===== src/rtl/text_plane_scanner.sv =====
// text_plane_scanner
//
// Purpose:
//     Read side of the character plane. It converts the VGA pixel scan
//     (x, y) into plane read addresses. It fetches the glyph line for the
//     returned character id from an external font ROM, and it produces one
//     RGB pixel per pix_tick. A blinking cursor cell is overlaid on the text.
//     Pixels, hsync and vsync all leave exactly three pix_ticks after they
//     entered, so the syncs stay aligned with the colour data.
//
// Ports:
//     clk, reset              system clock, asynchronous active-high reset
//     pix_tick                pixel enable; every register advances only when high
//     x, y                    current pixel column / line from the sync generator
//     video_on                visible-region flag aligned with x/y
//     hsync_in, vsync_in      syncs aligned with x/y
//     rd_row, rd_col          registered plane read address
//     char_id                 plane data for rd_row/rd_col (valid before next tick)
//     font_addr               {char id, glyph line} to the font ROM, registered
//     font_bits               glyph line from the font ROM, bit 7 = leftmost
//     cur_en/cur_row/cur_col  cursor overlay enable and cell position
//     rgb                     registered pixel colour
//     hsync_out, vsync_out    hsync_in / vsync_in delayed by 3 pix_ticks

module text_plane_scanner #(
    parameter int unsigned ROWS         = 7,
    parameter int unsigned COLS         = 20,
    parameter int unsigned SCALE_SHIFT  = 2,
    parameter int unsigned ORIGIN_X     = 0,
    parameter int unsigned ORIGIN_Y     = 16,
    parameter logic [7:0]  BLANK_ID     = 8'd129,
    parameter logic [11:0] FG           = 12'hFFF,
    parameter logic [11:0] BG           = 12'h000,
    parameter int unsigned BLINK_FRAMES = 30
) (
    input  logic        clk,
    input  logic        reset,
    input  logic        pix_tick,
    input  logic [9:0]  x,
    input  logic [9:0]  y,
    input  logic        video_on,
    input  logic        hsync_in,
    input  logic        vsync_in,
    output logic [3:0]  rd_row,
    output logic [5:0]  rd_col,
    input  logic [7:0]  char_id,
    output logic [11:0] font_addr,
    input  logic [7:0]  font_bits,
    input  logic        cur_en,
    input  logic [3:0]  cur_row,
    input  logic [5:0]  cur_col,
    output logic [11:0] rgb,
    output logic        hsync_out,
    output logic        vsync_out
);

    localparam logic [31:0] AREA_W = 32'(COLS << (3 + SCALE_SHIFT));
    localparam logic [31:0] AREA_H = 32'(ROWS << (4 + SCALE_SHIFT));
    localparam int unsigned CW     = $clog2(BLINK_FRAMES + 1);

    // Stage 1 combinational: offset into the text area and cell decode.
    // The subtraction wraps, so pixels left of / above the origin become
    // large values and fail the unsigned area compare.
    logic [9:0] dx;
    logic [9:0] dy;
    logic       inArea;
    logic [5:0] colCalc;
    logic [3:0] rowCalc;
    logic [2:0] gxCalc;
    logic [3:0] gyCalc;
    logic       hitCalc;

    always_comb begin
        dx      = x - 10'(ORIGIN_X);
        dy      = y - 10'(ORIGIN_Y);
        inArea  = (32'(dx) < AREA_W) && (32'(dy) < AREA_H);
        colCalc = 6'(dx >> (3 + SCALE_SHIFT));
        rowCalc = 4'(dy >> (4 + SCALE_SHIFT));
        gxCalc  = dx[SCALE_SHIFT+2 -: 3];
        gyCalc  = dy[SCALE_SHIFT+3 -: 4];
        // Requiring inArea keeps an out-of-range cursor from ever matching.
        hitCalc = cur_en && inArea && (cur_row == rowCalc) && (cur_col == colCalc);
    end

    // Pipeline registers.
    logic [3:0]  rdRow_q;
    logic [5:0]  rdCol_q;
    logic [2:0]  gx1_q, gx2_q;
    logic [3:0]  gy1_q;
    logic        area1_q, area2_q;
    logic        von1_q, von2_q;
    logic        hit1_q, hit2_q;
    logic        hs1_q, hs2_q, hs3_q;
    logic        vs1_q, vs2_q, vs3_q;
    logic [7:0]  charId_q;
    logic [11:0] fontAddr_q;
    logic [11:0] rgb_q;

    // Blink state.
    logic [CW-1:0] blinkCnt_q, blinkCnt_d;
    logic          blinkPhase_q, blinkPhase_d;
    logic          frameTick;

    // The blink counter advances once per frame, at the first pixel of the
    // frame; the phase flips each time the counter wraps.
    always_comb begin
        blinkCnt_d   = blinkCnt_q;
        blinkPhase_d = blinkPhase_q;
        frameTick    = pix_tick && (x == 10'd0) && (y == 10'd0);
        if (frameTick) begin
            if (blinkCnt_q == CW'(BLINK_FRAMES - 1)) begin
                blinkCnt_d   = '0;
                blinkPhase_d = ~blinkPhase_q;
            end else begin
                blinkCnt_d = blinkCnt_q + 1'b1;
            end
        end
    end

    // Stage 3 combinational: pixel colour. Blank cells use an all-zero
    // glyph, so an inverted cursor on a blank cell shows solid FG no matter
    // what the font ROM holds for BLANK_ID.
    logic        isBlank;
    logic        invert;
    logic        glyphBit;
    logic [11:0] rgb_d;

    always_comb begin
        isBlank  = (charId_q == BLANK_ID);
        invert   = hit2_q && blinkPhase_q;
        glyphBit = isBlank ? 1'b0 : font_bits[~gx2_q];
        rgb_d    = BG;
        if (!von2_q) begin
            rgb_d = 12'h000;
        end else if (!area2_q) begin
            rgb_d = BG;
        end else if (glyphBit ^ invert) begin
            rgb_d = FG;
        end
    end

    // All pipeline state advances together on pix_tick. The sync pipeline
    // resets to 1 so that the syncs stay inactive until real data arrives.
    always_ff @(posedge clk or posedge reset) begin
        if (reset) begin
            rdRow_q      <= '0;
            rdCol_q      <= '0;
            gx1_q        <= '0;
            gy1_q        <= '0;
            area1_q      <= 1'b0;
            von1_q       <= 1'b0;
            hit1_q       <= 1'b0;
            hs1_q        <= 1'b1;
            vs1_q        <= 1'b1;
            charId_q     <= '0;
            fontAddr_q   <= '0;
            gx2_q        <= '0;
            area2_q      <= 1'b0;
            von2_q       <= 1'b0;
            hit2_q       <= 1'b0;
            hs2_q        <= 1'b1;
            vs2_q        <= 1'b1;
            rgb_q        <= '0;
            hs3_q        <= 1'b1;
            vs3_q        <= 1'b1;
            blinkCnt_q   <= '0;
            blinkPhase_q <= 1'b0;
        end else if (pix_tick) begin
            // The read address holds outside the text area.
            if (inArea) begin
                rdRow_q <= rowCalc;
                rdCol_q <= colCalc;
            end
            gx1_q        <= gxCalc;
            gy1_q        <= gyCalc;
            area1_q      <= inArea;
            von1_q       <= video_on;
            hit1_q       <= hitCalc;
            hs1_q        <= hsync_in;
            vs1_q        <= vsync_in;

            charId_q     <= char_id;
            fontAddr_q   <= {char_id, gy1_q};
            gx2_q        <= gx1_q;
            area2_q      <= area1_q;
            von2_q       <= von1_q;
            hit2_q       <= hit1_q;
            hs2_q        <= hs1_q;
            vs2_q        <= vs1_q;

            rgb_q        <= rgb_d;
            hs3_q        <= hs2_q;
            vs3_q        <= vs2_q;

            blinkCnt_q   <= blinkCnt_d;
            blinkPhase_q <= blinkPhase_d;
        end
    end

    assign rd_row    = rdRow_q;
    assign rd_col    = rdCol_q;
    assign font_addr = fontAddr_q;
    assign rgb       = rgb_q;
    assign hsync_out = hs3_q;
    assign vsync_out = vs3_q;

endmodule


===== config.mk =====
export PLATFORM = asap7
export DESIGN_NAME = text_plane_scanner
export DESIGN_NICKNAME = d
export VERILOG_FILES = /design/src/rtl/text_plane_scanner.sv
export SDC_FILE = /design/constraint.sdc
export NUM_CORES = 1
export LEC_CHECK = 0
export ABC_AREA = 1
export BUFFER_PORTS_ARGS = -buffer_cell BUFx2_ASAP7_75t_R
export CAP_MARGIN = 20
export CORE_UTILIZATION = 35
export CORNER = WC
export CTS_BUF_LIST = BUFx8_ASAP7_75t_R
export DETAILED_ROUTE_END_ITERATION = 8
export PLACE_DENSITY = 0.65
export RECOVER_POWER = 100
export SLEW_MARGIN = 10
export SYNTH_ARGS = -nofsm -noshare
export SYNTH_HDL_FRONTEND = slang
export SYNTH_SLANG_ARGS = --single-unit

===== constraint.sdc =====
# times in ps, capacitances in fF
create_clock -name clk -period 1195 [get_ports clk]
set_input_delay 239 -clock clk [delete_from_list [all_inputs] [get_ports clk]]
set_output_delay 239 -clock clk [all_outputs]
set_load 2 [all_outputs]

===== asap7_excerpts/config.mk =====
# Some lines of asap7/config.mk
# A value set with ?= is a default, which the design's own settings replace.
export DONT_USE_CELLS          = *x1p*_ASAP7* *xp*_ASAP7*
export DONT_USE_CELLS          += SDF* ICG*
export IO_PLACER_H             ?= M4
export IO_PLACER_V             ?= M5
export MIN_ROUTING_LAYER       ?= M2
export MIN_CLK_ROUTING_LAYER   ?= M4
export MAX_ROUTING_LAYER       ?= M7

===== asap7_excerpts/tech.lef =====
# Some lines of asap7/lef/asap7_tech_1x_201209.lef
LAYER M2
  TYPE ROUTING ;
  DIRECTION HORIZONTAL ;
  WIDTH 0.018 ;
  PITCH 0.045 0.036 ;
END M2
LAYER M3
  TYPE ROUTING ;
  DIRECTION VERTICAL ;
  PITCH 0.036 ;
  WIDTH 0.018 ;
END M3
LAYER M4
  TYPE ROUTING ;
  DIRECTION HORIZONTAL ;
  PITCH 0.048 ;
  WIDTH 0.024 ;
END M4
LAYER M5
  TYPE ROUTING ;
  DIRECTION VERTICAL ;
  PITCH 0.048 ;
  WIDTH 0.024 ;
END M5
LAYER M6
  TYPE ROUTING ;
  DIRECTION HORIZONTAL ;
  PITCH 0.064 ;
  WIDTH 0.032 ;
END M6
LAYER M7
  TYPE ROUTING ;
  DIRECTION VERTICAL ;
  PITCH 0.064 ;
  WIDTH 0.032 ;
  TYPE ROUTING ;
  DIRECTION VERTICAL ;
END M7
# Some lines of asap7/lef/asap7sc7p5t_28_R_1x_220121a.lef
SITE asap7sc7p5t
  CLASS CORE ;
  SIZE 0.054 BY 0.270 ;
END asap7sc7p5t

===== asap7_excerpts/setRC.tcl =====
# Some lines of asap7/setRC.tcl
# kohm/um and fF/um, for estimates until the routed wires are extracted.
set_layer_rc -layer M2 -resistance 4.62311E-02 -capacitance 1.84542E-01
set_layer_rc -layer M3 -resistance 3.63251E-02 -capacitance 1.53955E-01
set_layer_rc -layer M4 -resistance 2.03083E-02 -capacitance 1.89434E-01
set_layer_rc -layer M5 -resistance 1.93005E-02 -capacitance 1.71593E-01
set_layer_rc -layer M6 -resistance 1.18619E-02 -capacitance 1.76146E-01
set_layer_rc -layer M7 -resistance 1.25311E-02 -capacitance 1.47030E-01
set_wire_rc -signal -resistance 3.23151E-02 -capacitance 1.73323E-01
set_wire_rc -clock -resistance 5.13971E-02 -capacitance 1.44549E-01

===== asap7_excerpts/cells.lib =====
/* An excerpt, not the whole library; the values are those that the flow read. It holds, for a
   selection of cell families, the type with the most instances after synthesis of the first run. It
   also covers part of the worst setup path after layout of the first run. Delay tables are given
   for some arcs of that path, cut to the rows and columns near its slews and loads. Where several
   tables fit an arc's edges, the slowest sets its delay; tables that set no delay on this path are
   left out. All files have the units and conditions of the first. Other cells, attributes and
   tables are omitted. */
/* asap7/lib/NLDM/asap7sc7p5t_AO_RVT_SS_nldm_211120.lib.gz */
library (asap7sc7p5t_AO_RVT_SS_nldm_211120) {
  delay_model : table_lookup;
  capacitive_load_unit (1,ff);
  leakage_power_unit : "1pW";
  time_unit : "1ps";
  voltage_unit : "1V";
  nom_temperature : 100;
  nom_voltage : 0.63;
  operating_conditions (PVT_0P63V_100C) {
    process : 1;
    temperature : 100;
    voltage : 0.63;
  }
  lu_table_template (delay_template_7x7_x1) {
    variable_1 : input_net_transition;
    variable_2 : total_output_net_capacitance;
  }
  cell (AO21x1_ASAP7_75t_R) {
    area : 0.08748;
    leakage_power () {
      value : 1595.57;
    }
    pin (Y) {
      direction : output;
      function : "(A1 * A2) + (B)";
      max_capacitance : 46.08;
    }
    pin (A1) {
      direction : input;
      capacitance : 0.514506;
      rise_capacitance : 0.514506;
      fall_capacitance : 0.50706;
    }
    pin (A2) {
      direction : input;
      capacitance : 0.528252;
      rise_capacitance : 0.528014;
      fall_capacitance : 0.528252;
    }
    pin (B) {
      direction : input;
      capacitance : 0.529141;
      rise_capacitance : 0.525341;
      fall_capacitance : 0.529141;
    }
  }
  cell (AOI21x1_ASAP7_75t_R) {
    area : 0.11664;
    pin (Y) {
      direction : output;
      function : "(!A1 * !B) + (!A2 * !B)";
      max_capacitance : 23.04;
      timing () {
        related_pin : "B";
        timing_sense : negative_unate;
        timing_type : combinational;
        when : "(A1 * !A2)";
        cell_fall (delay_template_7x7_x1) {
          index_1 ("160, 320");
          index_2 ("5.76, 11.52, 23.04");
          values ( \
            "76.8699, 106.009, 150.045", \
            "106.171, 147.247, 206.729" \
          );
        }
      }
    }
    pin (A1) {
      direction : input;
      capacitance : 1.02945;
      rise_capacitance : 1.02081;
      fall_capacitance : 1.02945;
    }
    pin (A2) {
      direction : input;
      capacitance : 0.885352;
      rise_capacitance : 0.885352;
      fall_capacitance : 0.883103;
    }
    pin (B) {
      direction : input;
      capacitance : 1.06635;
      rise_capacitance : 1.06635;
      fall_capacitance : 1.06424;
    }
  }
}
/* asap7/lib/NLDM/asap7sc7p5t_INVBUF_RVT_SS_nldm_220122.lib.gz */
library (asap7sc7p5t_INVBUF_RVT_SS_nldm_211120) {
  lu_table_template (delay_template_7x7_x1) {
    variable_1 : input_net_transition;
    variable_2 : total_output_net_capacitance;
  }
  cell (BUFx2_ASAP7_75t_R) {
    area : 0.0729;
    pin (Y) {
      direction : output;
      function : "A";
      max_capacitance : 92.16;
      timing () {
        related_pin : "A";
        timing_sense : positive_unate;
        timing_type : combinational;
        cell_fall (delay_template_7x7_x1) {
          index_1 ("5, 10, 20");
          index_2 ("1.44, 2.88, 5.76");
          values ( \
            "27.6902, 32.3373, 40.2369", \
            "29.3422, 33.9744, 41.8852", \
            "32.9584, 37.607, 45.5072" \
          );
        }
      }
    }
    pin (A) {
      direction : input;
      capacitance : 0.5065;
      rise_capacitance : 0.5065;
      fall_capacitance : 0.506375;
    }
  }
  cell (INVx1_ASAP7_75t_R) {
    area : 0.04374;
    leakage_power () {
      value : 707.158;
    }
    pin (Y) {
      direction : output;
      function : "!A";
      max_capacitance : 46.08;
    }
    pin (A) {
      direction : input;
      capacitance : 0.578766;
      rise_capacitance : 0.578766;
      fall_capacitance : 0.578112;
    }
  }
}
/* asap7/lib/NLDM/asap7sc7p5t_OA_RVT_SS_nldm_211120.lib.gz */
library (asap7sc7p5t_OA_RVT_SS_nldm_211120) {
  lu_table_template (delay_template_7x7_x1) {
    variable_1 : input_net_transition;
    variable_2 : total_output_net_capacitance;
  }
  cell (OAI21x1_ASAP7_75t_R) {
    area : 0.11664;
    leakage_power () {
      value : 1909.21;
    }
    pin (Y) {
      direction : output;
      function : "(!A1 * !A2) + (!B)";
      max_capacitance : 46.08;
      timing () {
        related_pin : "A2";
        timing_sense : negative_unate;
        timing_type : combinational;
        cell_fall (delay_template_7x7_x1) {
          index_1 ("160, 320");
          index_2 ("0.72, 1.44, 2.88");
          values ( \
            "32.2809, 39.1273, 50.472", \
            "42.4295, 51.7722, 67.3985" \
          );
        }
      }
    }
    pin (A1) {
      direction : input;
      capacitance : 1.02824;
      rise_capacitance : 1.02824;
      fall_capacitance : 1.01848;
    }
    pin (A2) {
      direction : input;
      capacitance : 0.874367;
      rise_capacitance : 0.874367;
      fall_capacitance : 0.872499;
    }
    pin (B) {
      direction : input;
      capacitance : 1.16756;
      rise_capacitance : 1.16664;
      fall_capacitance : 1.16756;
    }
  }
}
/* asap7/lib/NLDM/asap7sc7p5t_SEQ_RVT_SS_nldm_220123.lib */
library (asap7sc7p5t_SEQ_RVT_SS_nldm_220123) {
  cell (DFFASRHQNx1_ASAP7_75t_R) {
    area : 0.37908;
    leakage_power () {
      value : 4004.39;
    }
    pin (QN) {
      direction : output;
      function : "IQN";
      max_capacitance : 46.08;
    }
    pin (CLK) {
      direction : input;
      capacitance : 0.433982;
      rise_capacitance : 0.433982;
      fall_capacitance : 0.433396;
    }
    pin (D) {
      direction : input;
      capacitance : 0.527811;
      rise_capacitance : 0.527811;
      fall_capacitance : 0.521693;
    }
    pin (RESETN) {
      direction : input;
      capacitance : 0.704025;
      rise_capacitance : 0.704025;
      fall_capacitance : 0.701066;
    }
    pin (SETN) {
      direction : input;
      capacitance : 1.02641;
      rise_capacitance : 1.02641;
      fall_capacitance : 1.0259;
    }
    ff (IQN,IQNN) {
      clear : "!SETN";
      clocked_on : "CLK";
      next_state : "!D";
      preset : "!RESETN";
    }
  }
}
/* asap7/lib/NLDM/asap7sc7p5t_SIMPLE_RVT_SS_nldm_211120.lib.gz */
library (asap7sc7p5t_SIMPLE_RVT_SS_nldm_211120) {
  lu_table_template (delay_template_7x7_x1) {
    variable_1 : input_net_transition;
    variable_2 : total_output_net_capacitance;
  }
  cell (NAND2x2_ASAP7_75t_R) {
    area : 0.1458;
    pin (Y) {
      direction : output;
      function : "(!A) + (!B)";
      max_capacitance : 92.16;
      timing () {
        related_pin : "A";
        timing_sense : negative_unate;
        timing_type : combinational;
        cell_rise (delay_template_7x7_x1) {
          index_1 ("20, 40, 80, 160");
          index_2 ("1.44, 2.88");
          values ( \
            "20.1572, 24.9434", \
            "26.9107, 32.4294", \
            "36.1558, 43.7543", \
            "49.1824, 59.5327" \
          );
        }
      }
    }
    pin (A) {
      direction : input;
      capacitance : 1.79122;
      rise_capacitance : 1.79122;
      fall_capacitance : 1.73033;
    }
    pin (B) {
      direction : input;
      capacitance : 1.91095;
      rise_capacitance : 1.91095;
      fall_capacitance : 1.90864;
    }
  }
  cell (NOR2x1_ASAP7_75t_R) {
    area : 0.08748;
    leakage_power () {
      value : 1352.53;
    }
    pin (Y) {
      direction : output;
      function : "(!A * !B)";
      max_capacitance : 46.08;
    }
    pin (A) {
      direction : input;
      capacitance : 0.940205;
      rise_capacitance : 0.913092;
      fall_capacitance : 0.940205;
    }
    pin (B) {
      direction : input;
      capacitance : 0.955654;
      rise_capacitance : 0.955654;
      fall_capacitance : 0.953931;
    }
  }
}

# == Use of the excerpt's cells after synthesis of the first run ==
# synth_cells_by_type
cell_type,n,total_area_um2
DFFASRHQNx1,50,18.954
INVx1,47,2.056
NOR2x1,42,3.674
AO21x1,32,2.799
OAI21x1,22,2.566
BUFx2,18,1.312
NAND2x2,11,1.604
AOI21x1,9,1.050
other types (22),78,9.171
total,309,43.186

# == Slew, load and delay along the final worst setup path of the first run ==
# Extracted parasitics: loads include the wires, and delays are computed at the effective capacitance, not at the whole load.
# layout_path_start
path_kind,input to register
port_arrival_ps,239.0
# layout_path_arcs
cell_type,arc,edges,wire_delay_in_ps,input_slew_ps,output_load_fF,cell_delay_ps
BUFx2,A -> Y,fall -> fall,0.0,0.1,4.42,34.5
INVx1,A -> Y,fall -> rise,0.8,31.0,25.33,174.7
AOI21x1,B -> Y,rise -> fall,0.7,383.3,10.38,153.9
INVx1,A -> Y,fall -> rise,0.8,185.1,8.88,124.9
OAI21x1,A2 -> Y,rise -> fall,1.2,169.8,1.83,43.0
NAND2x2,A -> Y,fall -> rise,0.1,49.4,0.56,25.4
# layout_path_end
t_arrival_ps,799.1
required_ps,1232.9
slack_ps,433.8

==> out/qor.csv, run 1 <==
metric,value,unit
fill_cells,625,
violations,slew limit,
cts_max_level,2,
crit_chain,BUFx2 -> INVx1 -> AOI21x1 -> INVx1 -> OAI21x1 -> NAND2x2,
slew_headroom,-0.198,
grt-ovfl-total,0,
clock_sinks,50,
status,"finished, violations left",
die_h,13.1,microns
synth-seq-cells,50,
clk_path_buf_depth,2,
ys_warn_count,1,
rsz0062_at_grt,false,
synthAdderAreaFrac,0,
tightest_slew,383,ps
cts.clk_slew.worst_paths,27,ps
finalCritPeriodShare,0.637,
max_cap_viol_count,0,
post_cts.repair.setup_buffers,0,
post_cts_resized,0,
grt_usage,0.0591,
grt_pass1_wl,1310,microns
power.total,89.9,uW
slowest_delay,175,ps
synth_comb_area_leader,simple AND/OR/NAND/NOR gates,
core,120,sq um
netlist_area,43.2,sq um
crit_top_cell,INVx1,
crit_buf_inv,3,
antenna_cells,0,
drive_gt1_frac,0.318,
nNetsFinal,486,
cellPowerDensity,1680,nW/um^2
cts_hold_buf,0,
endpoint_kind,flip-flop,
path_delay_family,buffers and inverters,
ys_seq_area_frac,0.439,
ant_nets,0,
start_kind,input pin,
vias,2892,
final_cell_mix,"89 x BUFx2, 50 x DFFASRHQNx1, 50 x TIEHIx1",
fin_setup_tns,0,ps
critical_path_class,in -> reg,
finalCriticalPeriod,761,ps
yosys.area_share.simple,0.244,
fin_hold_ws,84.6,ps
worst_slack,434,ps
clk_latency,69,ps
skew,3.36,ps
root_buffer,BUFx8,
std_cell_rows,40,
synth_compound_area_frac,0.173,
dp_worst_setup_slack,532,ps
syn_avg_cell_area,0.140,sq um
vias_per_cell,5.63,
crit_arrival,799,ps
grt_pass1_vias,2980,
dr.pass1.iters,3,
gp_congestion,0.532,
synth-xor-area-share,0.0520,
layout_commonest_cell,BUFx2,
fmax,1310,MHz
initial_core_util,0.361,
numPortBuffers,87,
critPathRequiredTime,1233,ps
ff_latch_area,19.0,sq um
cts_tree,done,
cts_buffers,5,
grt_max_degree,42,
syn_to_final_growth,24.1,%
ir_drop,0.000711,V
drt_iter0_markers,57,
synthCells,309,
ios,89,
slew_violations,29,
hold_viol,0,
synth.distinct_cells,30,
drc_errors,0,
routedWlPerCell,1.53,microns
wirelength,785,microns
cp_max_fo,28,
die_width,13.1,microns
die_area,172,sq um
multi_input_area,20.2,sq um
post-dp-hpwl,652,microns
p_leak,0.484,uW
finalSetupViolations,0,
hp-class,reg -> reg,
critPathSlowestCell,INVx1,
kinds of logic (layout without fill, tap and decap cells):
| group | after synthesis | in the layout |
|---|---|---|
| AOI/OAI and AO/OA | 72 | 72 |
| xor gates and xnor gates | 14 | 14 |
| buffers and inverters | 71 | 147 |
| DFF | 50 | 50 |
| other | 2 | 51 |
| and+or+nand+nor | 100 | 100 |
flip-flops by register name (all words and copies together) (netlist names), 3 cells and up:
signal      flops
charId_q        8
blinkCnt_q      5
rd_col          5
font_addr       4
gy1_q           4
rd_row          4
gx1_q           3
gx2_q           3
report_power, final:
group          internal (uW)  switching (uW)  total, uW
registers               34.6            2.19       36.9
logic                   11.5            15.0       26.8
clock network           13.9            12.3       26.2
total                   59.9            29.5       89.9
layer usage:
metal	up-vias	wire (microns)	track usage
M1	1154	-	-
M2	1539	287	0.123
M3	148	384	0.123
M4	51	76	0.0225
M5	0	36	0.0203
M6	0	0	0
M7	-	0	0
synth_stat cells:
cell type / n / area (sq um)
AND2x2: 5 / 0.437
AND3x1: 3 / 0.262
AND4x1: 2 / 0.204
AND5x1: 1 / 0.117
AO21x1: 32 / 2.80
AOI211x1: 1 / 0.175
AOI21x1: 9 / 1.05
BUFx2: 18 / 1.31
BUFx3: 2 / 0.175
BUFx6f: 1 / 0.146
DFFASRHQNx1: 50 / 19.0
INVx1: 47 / 2.06
INVx2: 1 / 0.0583
INVx3: 2 / 0.146
NAND2x1: 15 / 1.31
NAND2x2: 11 / 1.60
NAND3x1: 11 / 1.76
NOR2x1: 42 / 3.67
NOR2x2: 2 / 0.292
NOR3x1: 2 / 0.321
OA21x2: 7 / 0.714
OAI21x1: 22 / 2.57
OAI22x1: 1 / 0.146
OR2x2: 2 / 0.175
OR3x1: 1 / 0.0875
OR4x1: 3 / 0.306
TIEHIx1: 1 / 0.0437
TIELOx1: 1 / 0.0437
XNOR2x2: 7 / 1.12
XOR2x2: 7 / 1.12
worst paths after layout:
kind | slack, ps | depth (start not counted) | start | to
max | 434 | 6 | pix_tick | rd_col[0]
min | 85 | 1 | hs2_q | hs2_q
max reg2reg | 827 | 7 | gx2_q[0] | rgb[10]
min reg2reg | 85 | 1 | hs2_q | hs2_q
max in group asynchronous | 688 | 3 | reset | hs2_q
min in group asynchronous | 238 | 2 | reset | charId_q[0]
area by class of cell:
cell class | instances | area share
inverter | 50 | 0.0413
clock buffer | 6 | 0.0196
timing repair buffer | 89 | 0.121
clock inverter | 2 | 0.00272
tie | 51 | 0.0416
multi-input combinational | 186 | 0.377
sequential | 50 | 0.354
tap | 80 | 0.0435
per-stage QoR:
step / utilization / area [sq um] / cells
final: 0.448 / 53.6 / 514
after global placement: 0.439 / 52.5 / 506
after global routing: 0.448 / 53.6 / 514
after floorplan: - / 45.3 / 358
after CTS: 0.449 / 53.7 / 514
after detailed placement: 0.439 / 52.5 / 506
(Power assumes the default switching activity.)
==> run 2: changes to the inputs <==
PLACE_DENSITY = 0.67   (was 0.65)
clock period = 650 ps   (was 1195 ps; I/O delays follow)
==> out/qor.csv, run 2 (synthesized netlist as in run 1, its figures left out) <==
metric,value,unit,change
status,"complete, no violations",,
grt_usage,0.0598,,+0.000668
slew_violations,0,,-100%
finalCriticalPeriod,551,ps,
power.total,169,uW,+88%
hp-class,reg -> reg,,
ios,89,,unchanged
syn_to_final_growth,24.1,%,about the same
clk_latency,69,ps,about the same
m4_usage,0.0235,,+0.000948
post_cts.repair.setup_buffers,0,,unchanged
routedWlPerCell,1.54,microns,+0.70%
grt.busiest_layer,M2,,
skew,3.37,ps,+0.0125 ps
clock_sinks,50,,unchanged
vias_per_cell,5.71,,+1.4%
cts_hold_buf,0,,unchanged
post-dp-hpwl,648,microns,-0.61%
grt_max_degree,45,,+7.1%
path_delay_family,simple AND/OR/NAND/NOR gates,,
post_cts_resized,0,,unchanged
core,120,sq um,unchanged
largest_reg_flops,8,,unchanged
die_area,172,sq um,unchanged
slew_headroom,0.110,,+0.308
p_leak,0.484,uW,about the same
grt-ovfl-total,0,,unchanged
reg2reg_slack,284,ps,-543 ps
drt_iter0_markers,42,,-26%
wirelength,792,microns,+0.89%
ir_drop,0.00154,V,+120%
final_cell_mix,"90 x BUFx2, 50 x DFFASRHQNx1, 50 x TIEHIx1",,
vias,2939,,+1.6%
rsz0062_at_grt,false,,
critical_path_class,in -> reg,,
cts.clk_slew.worst_paths,26,ps,about the same
gp_congestion,0.546,,+2.6%
std_cell_rows,40,,unchanged
grt_pass1_wl,1320,microns,+0.99%
cellPowerDensity,3150,nW/um^2,+88%
layout_commonest_cell,BUFx2,,
fmax,1810,MHz,
crit_arrival,582,ps,-217 ps
drive_gt1_frac,0.310,,-0.00763
crit_buf_inv,2,,-1
top_register,charId_q,,
root_buffer,BUFx8,,
die_h,13.1,microns,unchanged
numPortBuffers,87,,unchanged
use_m3,0.117,,-0.00635
grt_util_m2,0.128,,+0.00420
ant_nets,0,,unchanged
crit_chain,BUFx2 -> NOR2x1 -> NAND2x2 -> NOR2x1 -> NAND2x1 -> NAND2x1 -> AOI21x1 -> INVx1 -> OAI22x1,,
nNetsFinal,487,,+0.21%
fin_setup_tns,0,ps,unchanged
cts_max_level,2,,unchanged
cp_max_fo,9,,-68%
grt_pass1_vias,2999,,+0.64%
hold_viol,0,,unchanged
drc_errors,0,,unchanged
start_kind,input pin,,
finalSetupViolations,0,,unchanged
die_width,13.1,microns,unchanged
cts_buffers,5,,unchanged
slowest_delay,108,ps,-67 ps
critPathRequiredTime,681,ps,-552 ps
max_cap_viol_count,0,,unchanged
finalCritPeriodShare,0.848,,
clk_path_buf_depth,2,,unchanged
initial_core_util,0.361,,unchanged
tightest_slew,285,ps,-98.7 ps
critPathSlowestCell,INVx1,,
endpoint_kind,flip-flop,,
antenna_cells,0,,unchanged
dr.pass1.iters,2,,-1
cts_tree,done,,
run 2: changes by cell type in the layout (fill, tap and decap cells not counted), sizes merged:
cell / before / now
INV: 52 / 51
BUF: 95 / 97
run 2: path summary, 6_finish.rpt:
path | from | end | depth (start not counted)
worst max-delay path | y[4] | area1_q | 9
worst min-delay path | hs2_q | hs2_q | 1
worst max register to register | gx2_q[0] | rgb[10] | 7
worst min register to register | hs2_q | hs2_q | 1
max in group asynchronous | reset | font_addr[3] | 3
min in group asynchronous | reset | charId_q[2] | 2
run 2: cell type report:
type                            count  area (sq um)
Fill cell                         634          66.0
Multi-Input combinational cell    186          20.0
Sequential cell                    50          19.0
Timing Repair Buffer               90          6.56
Tap cell                           80          2.33
Tie cell                           51          2.23
Inverter                           50          2.22
Clock buffer                        7          1.22
Clock inverter                      1         0.102
run 2: layer usage:
layer	share of wire	vias to the layer above	wire length [microns]
M4	0.10	56	83
M6	0	0	0
M7	0	-	0
M5	0.057	0	45
M3	0.46	152	365
M1	-	1156	-
M2	0.38	1575	298
run 2: stage by stage:
stage | hold WS (ps) | instance area, sq um | utilization | instances | setup WS (ps)
after floorplan | 82.4 | 45.3 | - | 358 | 196
after global placement | 84.8 | 52.6 | 0.440 | 507 | 106
after detailed placement | 85.5 | 52.6 | 0.440 | 507 | 97.8
after CTS | 85.3 | 53.9 | 0.451 | 515 | 175
after global routing | 84.9 | 53.6 | 0.448 | 515 | 85.0
final | 84.2 | 53.6 | 0.448 | 515 | 98.9
run 2: power by group:
part / switching [uW] / total, uW / internal [uW] / leakage [uW]
registers: 4.03 / 67.7 / 63.5 / 0.115
clock network: 23.0 / 52.4 / 29.4 / 0.0249
logic: 27.4 / 48.7 / 21.0 / 0.344
total: 54.4 / 169 / 114 / 0.484
